`src/rtl/noc_output_vc_arbiter.sv`:
```
// Output-port switch/VC arbiter: round-robin over input ports, wormhole lock per packet, per-VC credit tracking.
// Optional build macro NOC_RESP_PRIORITY_EN: eligible response packets win over requests in IDLE.
module noc_output_vc_arbiter #(
  parameter int NUM_IN       = 5,
  parameter int VC_COUNT     = 3,
  parameter int BUFFER_DEPTH = 4,
  parameter int VC_W         = (VC_COUNT > 1) ? $clog2(VC_COUNT) : 1,
  parameter int CNT_W        = $clog2(BUFFER_DEPTH + 1)
) (
  input  logic                      clk,
  input  logic                      rst_n,
  input  logic [NUM_IN-1:0]         req_valid,
  input  logic [NUM_IN*VC_W-1:0]    req_vc,
  input  logic [NUM_IN-1:0]         req_head,
  input  logic [NUM_IN-1:0]         req_tail,
  input  logic [NUM_IN-1:0]         req_is_resp,
  input  logic                      credit_ret,
  input  logic [VC_W-1:0]           credit_ret_vc,
  output logic [NUM_IN-1:0]         grant,
  output logic                      out_valid,
  output logic [VC_W-1:0]           out_vc,
  output logic                      locked,
  output logic [VC_COUNT*CNT_W-1:0] credit_cnt,
  output logic                      credit_err
);

  localparam int IDX_W  = (NUM_IN > 1) ? $clog2(NUM_IN) : 1;
  localparam int VC_PAD = 1 << VC_W;

  typedef enum logic {IDLE = 1'b0, LOCKED = 1'b1} state_e;

  state_e            state_q, state_d;
  logic [IDX_W-1:0]  rr_ptr_q, rr_ptr_d;
  logic [IDX_W-1:0]  lock_in_q, lock_in_d;
  logic [VC_W-1:0]   lock_vc_q, lock_vc_d;
  logic              credit_err_q, credit_err_d;

  logic [VC_PAD-1:0]   credit_ok;
  logic [VC_COUNT-1:0] overflow;
  logic [NUM_IN-1:0]   head_elig;
  logic [NUM_IN-1:0]   cand;
  logic [NUM_IN-1:0]   grant_c;
  logic [VC_W-1:0]     vc_c;
  logic [IDX_W-1:0]    win_idx;
  logic                win_found;
  int                  probe;

  // VC codes beyond VC_COUNT map to a permanently empty credit slot, so they never win.
  for (genvar gi = 0; gi < VC_PAD; gi++) begin : g_vc
    if (gi < VC_COUNT) begin : g_real
      logic [CNT_W-1:0] cnt_q, cnt_d;
      logic             take, give;

      assign take          = (|grant_c) && (int'(vc_c) == gi);
      assign give          = credit_ret && (int'(credit_ret_vc) == gi);
      assign overflow[gi]  = give && !take && (cnt_q == CNT_W'(BUFFER_DEPTH));
      assign credit_ok[gi] = (cnt_q != '0);
      assign credit_cnt[gi*CNT_W +: CNT_W] = cnt_q;

      always_comb begin
        cnt_d = cnt_q;
        if (take && !give) begin
          cnt_d = cnt_q - 1'b1;
        end else if (give && !take && !overflow[gi]) begin
          cnt_d = cnt_q + 1'b1;
        end
      end

      always_ff @(posedge clk or negedge rst_n) begin
        if (!rst_n) begin
          cnt_q <= CNT_W'(BUFFER_DEPTH);
        end else begin
          cnt_q <= cnt_d;
        end
      end
    end else begin : g_pad
      assign credit_ok[gi] = 1'b0;
    end
  end

  for (genvar gi = 0; gi < NUM_IN; gi++) begin : g_in
    logic [VC_W-1:0] vc_i;
    assign vc_i          = req_vc[gi*VC_W +: VC_W];
    assign head_elig[gi] = req_valid[gi] & req_head[gi] & credit_ok[vc_i];
  end

`ifdef NOC_RESP_PRIORITY_EN
  always_comb begin
    cand = head_elig;
    if (|(head_elig & req_is_resp)) begin
      cand = head_elig & req_is_resp;
    end
  end
`else
  logic unused_resp;
  assign unused_resp = ^req_is_resp;
  assign cand        = head_elig;
`endif

  // Search starts just after the last winner, so the previous winner has lowest priority.
  always_comb begin
    win_found = 1'b0;
    win_idx   = '0;
    probe     = 0;
    for (int k = 1; k <= NUM_IN; k++) begin
      probe = (int'(rr_ptr_q) + k) % NUM_IN;
      if (!win_found && cand[probe]) begin
        win_found = 1'b1;
        win_idx   = IDX_W'(probe);
      end
    end
  end

  always_comb begin
    grant_c = '0;
    vc_c    = lock_vc_q;
    if (state_q == LOCKED) begin
      if (req_valid[lock_in_q] && credit_ok[lock_vc_q]) begin
        grant_c[lock_in_q] = 1'b1;
      end
    end else begin
      vc_c = '0;
      if (win_found) begin
        grant_c[win_idx] = 1'b1;
        vc_c             = req_vc[int'(win_idx)*VC_W +: VC_W];
      end
    end
  end

  always_comb begin
    state_d   = state_q;
    rr_ptr_d  = rr_ptr_q;
    lock_in_d = lock_in_q;
    lock_vc_d = lock_vc_q;
    if (state_q == IDLE) begin
      if (win_found) begin
        rr_ptr_d = win_idx;
        if (!req_tail[win_idx]) begin
          state_d   = LOCKED;
          lock_in_d = win_idx;
          lock_vc_d = vc_c;
        end
      end
    end else if ((|grant_c) && req_tail[lock_in_q]) begin
      state_d = IDLE;
    end
  end

  assign credit_err_d = credit_err_q | (|overflow);

  always_ff @(posedge clk or negedge rst_n) begin
    if (!rst_n) begin
      state_q      <= IDLE;
      rr_ptr_q     <= IDX_W'(NUM_IN - 1);
      lock_in_q    <= '0;
      lock_vc_q    <= '0;
      credit_err_q <= 1'b0;
    end else begin
      state_q      <= state_d;
      rr_ptr_q     <= rr_ptr_d;
      lock_in_q    <= lock_in_d;
      lock_vc_q    <= lock_vc_d;
      credit_err_q <= credit_err_d;
    end
  end

  assign grant      = rst_n ? grant_c : '0;
  assign out_valid  = |grant;
  assign out_vc     = rst_n ? vc_c : '0;
  assign locked     = (state_q == LOCKED);
  assign credit_err = credit_err_q;

  // A head on the owning input mid-packet is still forwarded as a body flit.
  a_no_head_while_locked: assert property (@(posedge clk) disable iff (!rst_n)
    !(state_q == LOCKED && req_valid[lock_in_q] && req_head[lock_in_q]));

endmodule

```
`config.mk`:
```
export PLATFORM = asap7
export DESIGN_NAME = noc_output_vc_arbiter
export DESIGN_NICKNAME = d
export VERILOG_FILES = /design/src/rtl/noc_output_vc_arbiter.sv
export SDC_FILE = /design/constraint.sdc
export NUM_CORES = 1
export LEC_CHECK = 0
export ABC_AREA = 1
export ABC_CLOCK_PERIOD_IN_PS = 680
export BUFFER_PORTS_ARGS = -buffer_cell BUFx2_ASAP7_75t_R
export CAP_MARGIN = 20
export CORE_AREA = 1 1 10.3 10.5
export CORNER = TC
export CTS_CLUSTER_DIAMETER = 30
export DETAILED_ROUTE_END_ITERATION = 8
export DIE_AREA = 0 0 11.3 11.5
export PLACE_DENSITY = 0.89
export SYNTH_ARGS = -nofsm -noshare
export SYNTH_HDL_FRONTEND = slang
export SYNTH_SLANG_ARGS = --single-unit
```
`constraint.sdc`:
```
# times in ps, capacitances in fF
create_clock -name clk -period 680 [get_ports clk]
set_clock_uncertainty 5 [all_clocks]
set_input_delay 68 -clock clk [delete_from_list [all_inputs] [get_ports clk]]
set_output_delay 68 -clock clk [all_outputs]
set_load 0.5 [all_outputs]
```
* After elaboration in Yosys (flattened, before gate mapping)
Cells that the tools add are included.
Storage, ports and cells: memories kept 0, RAM bits 0, bits in latches 0, memory bits (read-only) 0, output and inout bits 19, register bits after elaboration 19, logic and storage cells 176, bits of input ports 35
Cells by class: mux-type cells 64, shifts and indexed selects 1, divide/modulo/power cells 5, reductions and logical operators 52, equality and inequality tests 7, bitwise operators 13, multiply operators 0, add/subtract/negate cells 11, order comparisons 15
Operators with widths (number):
- $lt A32 B5 Y1 const B | 5
- $mod A32 B4 Y32 const B | 5
- $mux W3 | 11
- $mux W1 | 30
- $logic_and A1 B1 Y1 | 26
- $bmux W1 S3 | 8
- $mux W5 | 4
- $lt A2 B3 Y1 const B | 6
- $logic_not A1 Y1 | 13
- $bmux W1 S2 | 6
- $and A1 B1 Y1 | 10
- $reduce_or A5 Y1 | 2
- $shiftx A10 B5 Y2 | 1
- $add A3 B1 Y3 const B | 3
- $eq A3 B3 Y1 const B | 3
- $reduce_bool A3 Y1 | 3
- $sub A3 B1 Y3 const B | 3
- $add A3 B2 Y4 const B | 2
- $add A3 B3 Y4 const B | 2
- $eq A2 B2 Y1 const B | 4
- $lt A3 B4 Y1 const B | 2
- $demux W1 S3 | 2
- $ge A3 B1 Y1 const B | 2
- $mux W2 | 3
- other kinds (8) | 12

* Longest topological paths before layout
Gate-level depths: netlist of the first run.
depth in word-level cells 35, depth in mapped cells 25, gate-level depth less buffers 25

* Least setup slack after synthesis of the first run
OpenSTA, ideal clock, no wires.
path type flip-flop to flip-flop, start point register g_vc[0].g_real.cnt_q[1], end point register g_vc[0].g_real.cnt_q[1], cell stages (with the launch flop) 21, library setup time 22.5 ps, buffers on the path 0, slack 78.7 ps, arrival time 573.8 ps, required time 652.5 ps, clock period less this slack 601.3 ps, path through DFFASRHQNx1 NAND2x1 NOR2x1 AO21x1 AOI221x1 NAND2x1 INVx1 AOI21x1 NAND3x2 NOR3x1 NAND2x2 NAND2x2 NOR2x1 OAI21x1 NAND2x1 AOI21x1 NAND3x1 NAND2x1 NAND2x1 OAI21x1 AOI21x1
Between the ends: cells in the longest elaborated chain, start to end 34, elaborated cells between the ends (all ways) 78, classes of those cells 2 x add/sub; 2 x order compare; 1 x eq/ne; 1 x shift; 46 x mux; 5 x bitwise; 21 x reduce/logical
RTL lines:
- start, declared | line 51 | logic [CNT_W-1:0] cnt_q, cnt_d;
- start signal, assigned | line 71 | cnt_q <= CNT_W'(BUFFER_DEPTH);
- start signal, assigned | line 73 | cnt_q <= cnt_d;
- $reduce_bool A3 Y1 | line 57 | assign credit_ok[gi] = (cnt_q != '0);
- $bmux W1 S2 | line 84 | assign head_elig[gi] = req_valid[gi] & req_head[gi] & credit_ok[vc_i];
- $mux W1 (not written as such) | line 84
- $and A1 B1 Y1 | line 84
- $bmux W1 S3 | line 107 | if (!win_found && cand[probe]) begin
- $mux W1 (not written as such) (2 in a row) | line 107
- $mux W1 | line 107
- $logic_not A1 Y1 | line 107
- [... 17 more ...]
- $reduce_or A5 Y1 | line 54 | assign take = (|grant_c) && (int'(vc_c) == gi);
- $logic_and A1 B1 Y1 | line 54
- $logic_not A1 Y1 | line 56, 64
- $logic_and A1 B1 Y1 | line 56, 64
- $logic_and A1 B1 Y1 | line 56 | assign overflow[gi] = give && !take && (cnt_q == CNT_W'(BUFFER_DEPTH));
- $logic_not A1 Y1 | line 64 | end else if (give && !take && !overflow[gi]) begin
- $logic_and A1 B1 Y1 | line 64
- $reduce_bool A2 Y1 (no source line)
Parallel ways exist; a longest one is shown, timed or not. The select of a mux whose other input is x is not followed. A chain may end at the register's enable or synchronous reset.

* Worst setup path in the final report of the first run
start point register rr_ptr_q[0], end point output port out_valid
Between the ends: cells in the longest elaborated chain, start to end 26, elaborated cells between the ends (all ways) 52, classes of those cells 5 x add/sub; 5 x div; 2 x order compare; 30 x mux; 10 x reduce/logical
RTL lines:
- start, declared | line 33 | logic [IDX_W-1:0] rr_ptr_q, rr_ptr_d;
- start signal, assigned | line 154 | rr_ptr_q <= IDX_W'(NUM_IN - 1);
- start signal, assigned | line 160 | rr_ptr_q <= rr_ptr_d;
- $add A3 B1 Y4 | line 106 | probe = (int'(rr_ptr_q) + k) % NUM_IN;
- $mod A32 B4 Y32 | line 106
- $bmux W1 S3 | line 107
- $mux W1 (not written as such) (2 in a row) | line 107
- $mux W1 | line 107
- $logic_not A1 Y1 | line 107
- $logic_and A1 B1 Y1 | line 107
- $mux W1 | line 107
- [... 9 more ...]
- $lt A3 B4 Y1 (not written as such) or $ge A3 B1 Y1 (tied branches) | line 124 | grant_c[win_idx] = 1'b1;
- $logic_and A1 B1 Y1 (not written as such) | line 124
- $mux W1 (not written as such) | line 124
- $demux W1 S3 | line 124
- $mux W5 * | line 123 | if (win_found) begin
- $mux W5 * | line 117 | if (state_q == LOCKED) begin
- $mux W5 * | line 167 | assign grant = rst_n ? grant_c : '0;
- $reduce_or A5 Y1 * | line 168 | assign out_valid = |grant;
- end, declared | line 20 | output logic out_valid,
Every way passes the cells marked *; elsewhere a longest branch is shown, timed or not. The select of a mux whose other input is x is not followed.

==> metrics.yaml, run 1 <==
cts:
  cts_buffers: 3
  clk_pin_slew_ps: 37
  clock-sinks: 19
  root_buffer: "BUFx2"
  insertion_delay_ps: 49
  clock_path_buffers: 2
  cts_htree_levels: 1
  cts_tree: "done"
  cts_resized: 0
  postCtsHoldBufs: 0
floorplanning:
  initial_core_util: 0.5726
  die_h_um: 11.50
  io-pin-count: 54
  die_area_um2: 130.0
  coreArea_um2: 84.77
  fp-row-count: 34
  die_w_um: 11.30
final_layout:
  final_area_um2: 56.59
  mostFrequentLayoutCells: "73 x INVx1, 72 x NOR2x1, 55 x NAND2x1, 51 x BUFx2, 44 x AOI21x1"
  fill_cells: 416
  fin_util: 0.6675
  fin_nets: 566
  layout-drive-gt1-share: 0.2377
  diodes: 0
  final_common_cell: "INVx1"
  synthToLayoutAreaGrowth_pct: 16.58
grt:
  grt_pass1_wl_um: 1737
  grt_pass1_vias: 3922
  overflow: 0
  grt_max_degree: 22
  grt_util_all_layers: 0.1013
sta:
  tightest_slew_ps: 98.71
  final.min_clock_period_ps: 664.3
  fmax_mhz: 1505
  final-max-slew-violation-count: 0
  fin_ws_ps: 15.71
  final.period_utilization: 0.9769
  holdWs_ps: 19.36
  slew_headroom: 0.6915
  final_hold_viol_count: 0
  setup_viol_count_final: 0
  rsz0062_at_grt: "yes"
worst_setup_path:
  startpoint_type: "flip-flop"
  cp_data_required_time_ps: 607
  path_max_fanout: 8
  end_kind: "primary output"
  path_class: "flip-flop to primary output"
  arrival_ps: 591
worst_hold_path:
  hp-class: "input port to asynchronous set/reset pin"
route:
  wl_per_cell_um: 1.761
  ant_nets: 0
  drtPass1Iterations: 4
  via_per_inst: 6.681
  vias: 3995
  drc: 0
  wl_m3_um: 578
  wl_m4_um: 102
  postRouteWirelength_um: 1053
  drtIter0Drc: 78
  wirelength_m2_um: 336
logic_synthesis:
  synth_comb_area_leader: "simple AND/OR/NAND/NOR gates"
  synthAdderAreaFrac: 0
  syn_inst: 446
  synth-compound-area-share: 0.2821
  yosys_warnings: 1
  synth_area_per_cell_um2: 0.1088
  ys_seq_area_frac: 0.1484
  synth_xor_area_frac: 0.02403
  yosys_register_bits: 19
  netlist_area_um2: 48.54
  netlist-cell-type-count: 32
  yosys.area_share.simple: 0.4611
placement:
  dpl_worst_slack_ps: 23.87
  io_buffers: 48
  dp_hpwl_um: 914.6
  gp_congestion: 0.6033
  place_area_um2: 55.11
job:
  maxCapViolations: 0
outcome:
  status: "finished, final reports clean"
## through the flow
| step | TNS [ps] | cells |
|---|---|---|
| final | 0 | 598 |
| after floorplan | 0 | 464 |
| after global routing | -8.369 | 598 |
| after detailed placement | 0 | 584 |
| after CTS | 0 | 593 |
| after global placement | 0 | 584 |
## cells in the mapped netlist
| master | count | area [um^2] |
|---|---|---|
| INVx1 | 73 | 3.193 |
| DFFASRHQNx1 | 19 | 7.203 |
| NAND2x1 | 55 | 4.811 |
| INVx3 | 2 | 0.1458 |
| XOR2x2 | 4 | 0.6415 |
| BUFx6f | 1 | 0.1458 |
| OAI22x1 | 1 | 0.1458 |
| AOI221x1 | 1 | 0.2041 |
| OAI21x1 | 40 | 4.666 |
| AND4x1 | 2 | 0.2041 |
| AOI21x1 | 44 | 5.132 |
| NAND2x2 | 8 | 1.166 |
| INVx4 | 1 | 0.08748 |
| AND2x2 | 14 | 1.225 |
| AND2x4 | 3 | 0.4374 |
| NOR2x1 | 72 | 6.299 |
| AND3x1 | 15 | 1.312 |
| OA22x2 | 1 | 0.1458 |
| NOR3x2 | 1 | 0.2916 |
| NOR3x1 | 10 | 1.604 |
| NAND3x1 | 23 | 3.689 |
| XOR2x1 | 3 | 0.5249 |
| OA21x2 | 10 | 1.021 |
| OR3x1 | 2 | 0.1750 |
| NOR2x2 | 6 | 0.8748 |
| AO22x1 | 3 | 0.3937 |
| TIEHIx1 | 1 | 0.04374 |
| AO32x1 | 2 | 0.2333 |
| INVx2 | 7 | 0.4082 |
| NAND3x2 | 1 | 0.2916 |
| AO21x1 | 20 | 1.750 |
| BUFx2 | 1 | 0.07290 |
## repair_timing
action | in CTS | in global routing
setup endpoints to repair | 2 | 2
setup buffers | 5 | 5
pin swaps | 1 | 3
## cells by family (layout without fill, tap and decap cells)
kind of cell,count (synthesis),in the layout
buffers and inverters,85,151
AO/OA/AOI/OAI,122,122
other,1,19
XOR/XNOR,7,7
flip-flops,19,19
AND/OR/NAND/NOR,212,212
## flip-flops by register name, summed over array words and instances, names as in the netlist
| signal | flops |
|---|---|
| g_vc.g_real.cnt_q | 9 |
| rr_ptr_q | 3 |
| locked | 1 |
| credit_err | 1 |
| lock_vc_q | 2 |
| lock_in_q | 3 |
## final timing paths
path	slack, ps	from	cells after the start	endpoint
min reg2reg	64	credit_err$_DFF_PN0_	3	credit_err$_DFF_PN0_
max in group asynchronous	592	rst_n	1	rr_ptr_q[2]$_DFFE_PN1P_
min in group clk	57	req_tail[4]	4	locked$_DFF_PN0_
max reg2reg	25	rr_ptr_q[0]$_DFFE_PN0P_	24	g_vc[0].g_real.cnt_q[0]$_DFFE_PN0P_
min	19	rst_n	1	g_vc[2].g_real.cnt_q[1]$_DFFE_PN0P_
max	16	rr_ptr_q[0]$_DFFE_PN0P_	19	out_valid
## layer usage
layer  global-route usage  vias up  part of all wire
M2                 0.2145     2142              0.32
M3                 0.2301      237              0.55
M5                0.02374        0             0.033
M4                0.01768       33             0.097
M7                      0        -                 0
M6                      0        0                 0
M1                      -     1583                 -
## cell type report
cell class	count	area [um^2]	share of cell area
multi-input cells	341	37.24	0.6581
clock buffers	4	0.4228	0.007472
flip-flops and latches	19	7.203	0.1273
well taps	68	1.983	0.03504
repair buffers	64	5.074	0.08967
tie cells	19	0.8311	0.01469
inverters	83	3.835	0.06777
## critical path: stages (launching register included)
cell         delay (ps)
DFFASRHQNx1          82
BUFx6f               29
NAND2x2              27
AND2x4               38
NOR2x2               23
INVx1                22
OAI21x1              13
NOR2x1               17
INVx1                13
AOI21x1              30
NAND3x2              25
NOR3x1               28
NAND2x2              30
NAND2x2              33
NOR2x2               20
AOI21x1              23
NAND2x1              14
NOR2x1               28
NOR2x1               17
BUFx2                24
Power of run 1 is left out: the tool's default activity adds up to more than one toggle a clock period on the data nets, which glitch-free logic cannot reach.
==> run 2: changes to the inputs <==
CELL_PAD_IN_SITES_DETAIL_PLACEMENT = 0   (was unset)
CELL_PAD_IN_SITES_GLOBAL_PLACEMENT = 1   (was unset)
CORE_AREA = 1 1 11.5 11.7   (was 1 1 10.3 10.5)
DIE_AREA = 0 0 12.5 12.7   (was 0 0 11.3 11.5)
PLACE_DENSITY = 0.91   (was 0.89)
==> run 2 against run 1 <==
Against the previous run:
- utilization shrank 15 points
- register-to-register slack gained 18 ps
- largest cell class unchanged
- critical path type unchanged
- final area grew 0.54%
- sequential share of layout area shrank 0.069 points
- first-iteration DRC count shrank 37%
==> metrics.yaml, run 2 (synthesis gave the netlist of run 1 again) <==
worst_setup_path:
  end_kind: "primary output"
  r2r-start: "rr_ptr_q[0]$_DFFE_PN0P_"
  r2r_end: "g_vc[0].g_real.cnt_q[1]$_DFFE_PN0P_"
  cp_data_required_time_ps: 607
  path_max_fanout: 6
  path_class: "flip-flop to primary output"
  reg2reg_depth: 25
  ff2ff_setup_slack_ps: 43
  startpoint_type: "flip-flop"
  arrival_ps: 589
grt:
  grt_max_degree: 22
  grt_pass1_vias: 3758
  grt_util_all_layers: 0.08143
  overflow: 0
  grt_pass1_wl_um: 1692
sta:
  slew_headroom: 0.6919
  rsz0062_at_grt: "yes"
  fmax_mhz: 1511
  final.period_utilization: 0.9734
  setup_viol_count_final: 0
  final_hold_viol_count: 0
  final.min_clock_period_ps: 661.9
  final-max-slew-violation-count: 0
  fin_ws_ps: 18.09
  tightest_slew_ps: 98.59
floorplanning:
  fp-row-count: 39
  io-pin-count: 54
  coreArea_um2: 109.7
  initial_core_util: 0.4423
  die_h_um: 12.70
  die_area_um2: 158.8
  die_w_um: 12.50
cts:
  clock-sinks: 19
  cts_tree: "done"
  cts_htree_levels: 1
  cts_buffers: 3
  root_buffer: "BUFx2"
  clock_path_buffers: 2
  clk_pin_slew_ps: 33
  insertion_delay_ps: 48
  postCtsHoldBufs: 0
route:
  wl_per_cell_um: 1.691
  wl_m4_um: 72
  postRouteWirelength_um: 1030
  wirelength_m2_um: 372
  drtIter0Drc: 49
  highest_layer: "M5"
  wl_m3_um: 556
  drtPass1Iterations: 2
  ant_nets: 0
  drc: 0
  via_per_inst: 6.360
  vias: 3873
final_layout:
  multi_input_area_um2: 37.30
  fin_nets: 567
  largest_reg_flops: 9
  fill_cells: 583
  diodes: 0
  mostFrequentLayoutCells: "73 x INVx1, 72 x NOR2x1, 54 x NAND2x1, 52 x BUFx2, 44 x AOI21x1"
  synthToLayoutAreaGrowth_pct: 17.21
  reg_top3: "g_vc.g_real.cnt_q (9), lock_in_q (3), rr_ptr_q (3)"
  register_area_um2: 7.203
  largest_register: "g_vc.g_real.cnt_q"
  layout-drive-gt1-share: 0.2411
  final_common_cell: "INVx1"
placement:
  dpl_worst_slack_ps: 33.23
  io_buffers: 48
  gp_congestion: 0.5507
  dp_hpwl_um: 903.7
worst_hold_path:
  hp-class: "input port to asynchronous set/reset pin"
job:
  maxCapViolations: 0
outcome:
  status: "finished, final reports clean"
==> run 2: cell types whose count changed in the layout (fill, tap and decap cells not counted), sizes merged <==
cell  change
BUF       +1
==> run 2: worst max-delay path by stage <==
stage / startpoint / cells after the start / endpoint / slack [ps]
6_report: rr_ptr_q[0]$_DFFE_PN0P_ / 21 / out_valid / 18
5_1_grt: g_vc[0].g_real.cnt_q[0]$_DFFE_PN0P_ / 20 / out_valid / -8
4_1_cts: g_vc[1].g_real.cnt_q[1]$_DFFE_PN0P_ / 19 / out_valid / 3
3_5_place_dp: rr_ptr_q[0]$_DFFE_PN0P_ / 23 / g_vc[0].g_real.cnt_q[1]$_DFFE_PN0P_ / 33
3_3_place_gp: rr_ptr_q[0]$_DFFE_PN0P_ / 23 / g_vc[0].g_real.cnt_q[1]$_DFFE_PN0P_ / 39
2_1_floorplan: g_vc[0].g_real.cnt_q[1]$_DFFE_PN0P_ / 20 / g_vc[0].g_real.cnt_q[1]$_DFFE_PN0P_ / 79
==> run 2: critical path: stages, from the launching register on <==
cell and delay (ps):
DFFASRHQNx1 75, INVx2 14, NAND2x1 29, AND2x4 37, INVx4 15, NAND2x2 23
NAND2x2 20, NAND2x1 23, INVx1 14, OAI21x1 15, OAI21x1 24, NAND3x1 37
NOR2x1 19, AOI21x1 26, INVx2 15, NAND2x2 21, NOR2x1 21, AOI21x1 22
NAND2x1 13, NOR2x1 28, NOR2x1 18, BUFx2 25
==> run 2: through the flow <==
| step | util | setup TNS [ps] | hold slack [ps] | instance area, um^2 | cells |
|---|---|---|---|---|---|
| 2_1_floorplan | - | 0 | 36.33 | 49.32 | 464 |
| 3_3_place_gp | 0.5070 | 0 | 64.91 | 55.64 | 596 |
| 3_5_place_dp | 0.5070 | 0 | 65.85 | 55.64 | 596 |
| 4_1_cts | 0.5134 | 0 | 21.06 | 56.34 | 604 |
| 5_1_grt | 0.5184 | -7.611 | 19.76 | 56.89 | 609 |
| 6_report | 0.5184 | 0 | 22.02 | 56.89 | 609 |
==> run 2: timing repair <==
| item | in CTS | in global routing |
|---|---|---|
| gates resized for setup | 0 | 1 |
| setup buffers | 4 | 5 |
| pin swaps | 1 | 2 |
| setup endpoints to repair | 2 | 2 |
==> run 2: final cells by class <==
type | count | area share
clock buffer | 4 | 0.005126
inverter | 83 | 0.06740
multi-input combinational | 341 | 0.6556
sequential | 19 | 0.1266
tap | 78 | 0.03998
tie | 19 | 0.01461
timing repair buffer | 65 | 0.09072
==> run 2: metal layers <==
layer	up-vias	GRT usage
M1	1585	-
M2	2085	0.1783
M3	169	0.1797
M4	34	0.01437
M5	0	0.01958
M6	0	0
M7	-	0
Power of run 2 is left out for the same reason.
==> run 3: changes to the inputs <==
ABC_CLOCK_PERIOD_IN_PS = 820   (was 680)
CORE_AREA = 1 1 11.1 11.3   (was 1 1 11.5 11.7)
DIE_AREA = 0 0 12.1 12.3   (was 0 0 12.5 12.7)
PLACE_DENSITY = 0.95   (was 0.91)
clock period = 820 ps   (was 680 ps; I/O delays follow)
==> run 3 against run 2 <==
Against the previous run:
- via count fell by 0.34%
- first-iteration DRC count fell by 2.0%
- non-clock buffer count fell by 17
- largest cell class unchanged
==> metrics.yaml, run 3 (synthesis gave the netlist of run 1 again) <==
floorplanning:
  die_w_um: 12.10
  die_h_um: 12.30
  die_area_um2: 148.8
  coreArea_um2: 100.3
  io-pin-count: 54
  initial_core_util: 0.4837
  fp-row-count: 37
sta:
  final.setup.tns_ps: 0
  slew_headroom: 0.6798
  rsz0062_at_grt: "no"
  final.period_utilization: 0.8836
  final-max-slew-violation-count: 0
  fmax_mhz: 1380
  final.min_clock_period_ps: 724.6
  setup_viol_count_final: 0
  final_hold_viol_count: 0
  tightest_slew_ps: 102.5
cts:
  clock_path_buffers: 2
  clk_pin_slew_ps: 37
  cts_setup_buffers: 0
  cts_htree_levels: 1
  cts_tree: "done"
  cts_resized: 0
  insertion_delay_ps: 49
  root_buffer: "BUFx2"
  postCtsHoldBufs: 0
  clock-sinks: 19
  cts_buffers: 3
route:
  drc: 0
  vias: 3860
  drtPass1Iterations: 4
  ant_nets: 0
  drtIter0Drc: 48
  via_per_inst: 6.565
  postRouteWirelength_um: 1010
  wl_per_cell_um: 1.718
worst_setup_path:
  end_kind: "primary output"
  path_cells: "AND3x1 > AOI221x1 > NAND2x1 > INVx1 > AOI21x1 > NAND3x2 > NOR3x1 > NAND2x2 > NAND2x2 > NOR2x1 > OAI21x1 > NAND2x1 > AOI21x1 > NOR2x1 > BUFx2"
  reg2reg_depth: 20
  r2r_end: "g_vc[0].g_real.cnt_q[1]$_DFFE_PN0P_"
  cp_num_buf_inv: 2
  crit_family: "simple AND/OR/NAND/NOR gates"
  cp_data_required_time_ps: 733
  arrival_ps: 638
  path_max_fanout: 10
  startpoint_type: "flip-flop"
  ff2ff_setup_slack_ps: 137
  path_class: "flip-flop to primary output"
  r2r-start: "g_vc[0].g_real.cnt_q[1]$_DFFE_PN0P_"
  critPathSlowestCell: "DFFASRHQNx1"
  slowest_delay_ps: 88
placement:
  placedCellCount: 584
  dp_hpwl_um: 885.1
  io_buffers: 48
  gp_congestion: 0.5514
final_layout:
  multi_input_area_um2: 37.24
  largest_register: "g_vc.g_real.cnt_q"
  final_common_cell: "INVx1"
  register_area_um2: 7.203
  fin_nets: 550
  reg_top3: "g_vc.g_real.cnt_q (9), lock_in_q (3), rr_ptr_q (3)"
  synthToLayoutAreaGrowth_pct: 13.70
  layout-drive-gt1-share: 0.2140
  diodes: 0
  fill_cells: 551
  mostFrequentLayoutCells: "73 x INVx1, 72 x NOR2x1, 55 x NAND2x1, 51 x BUFx2, 44 x AOI21x1"
  instances_no_fill: 588
  largest_reg_flops: 9
grt:
  grt_max_degree: 22
  grt_pass1_vias: 3780
  overflow: 0
  grt_util_all_layers: 0.08565
  grt_pass1_wl_um: 1698
worst_hold_path:
  hp-class: "input port to asynchronous set/reset pin"
outcome:
  status: "finished, final reports clean"
job:
  maxCapViolations: 0
==> run 3: changes by cell type in the layout (fill, tap and decap cells not counted), sizes merged <==
cell  previous run  this run
BUF             69        52
==> run 3: stage by stage <==
step | cell area [um^2] | hold WS, ps | util | setup slack (ps)
finish | 55.19 | 33.75 | 0.5500 | 95.41
global route | 55.19 | 32.74 | 0.5500 | 68.61
CTS | 55.19 | 34.80 | 0.5500 | 96.07
detailed placement | 54.76 | 65.59 | 0.5458 | 142.5
global placement | 54.76 | 64.93 | 0.5458 | 152.5
floorplan | 49.32 | 50.33 | - | 218.7
==> run 3: worst max-delay path by stage <==
| stage | slack, ps | depth (start not counted) | to | startpoint |
|---|---|---|---|---|
| finish | 95 | 15 | out_vc[0] | g_vc[1].g_real.cnt_q[1]$_DFFE_PN0P_ |
| global route | 69 | 18 | out_vc[0] | g_vc[0].g_real.cnt_q[1]$_DFFE_PN0P_ |
| CTS | 96 | 15 | out_vc[0] | g_vc[1].g_real.cnt_q[1]$_DFFE_PN0P_ |
| detailed placement | 143 | 21 | g_vc[2].g_real.cnt_q[2]$_DFFE_PN1P_ | g_vc[0].g_real.cnt_q[1]$_DFFE_PN0P_ |
| global placement | 152 | 20 | g_vc[0].g_real.cnt_q[1]$_DFFE_PN0P_ | g_vc[0].g_real.cnt_q[1]$_DFFE_PN0P_ |
| floorplan | 219 | 20 | g_vc[0].g_real.cnt_q[1]$_DFFE_PN0P_ | g_vc[0].g_real.cnt_q[1]$_DFFE_PN0P_ |
==> run 3: per-layer routing <==
metal / vias to the layer above / wire [um] / track usage
M1: 1550 / - / -
M2: 2087 / 371 / 0.1867
M3: 190 / 534 / 0.1912
M4: 33 / 75 / 0.01436
M5: 0 / 29 / 0.01901
M6: 0 / 0 / 0
M7: - / 0 / 0
==> run 3: layout make-up <==
type / instances / share of cell area
tie cells: 19 / 0.01506
repair buffers: 48 / 0.06341
clock buffers: 4 / 0.007662
flip-flops and latches: 19 / 0.1305
inverters: 83 / 0.06948
multi-input cells: 341 / 0.6748
well taps: 74 / 0.03910
==> run 3: worst reg2reg max path, stage by stage, from the launching register on <==
cell         delay [ps]
DFFASRHQNx1          90
NAND2x1              38
NOR2x1               28
AO21x1               29
AOI221x1             49
NAND2x1              28
INVx1                21
AOI21x1              29
NAND3x2              35
NOR3x1               31
NAND2x2              49
NAND2x2              32
NOR2x1               19
OAI21x1              13
NAND2x1              16
AOI21x1              37
NAND3x1              49
NAND2x1              26
NAND2x1              20
OAI21x1              16
AOI21x1              13
Power of run 3 is left out for the same reason.
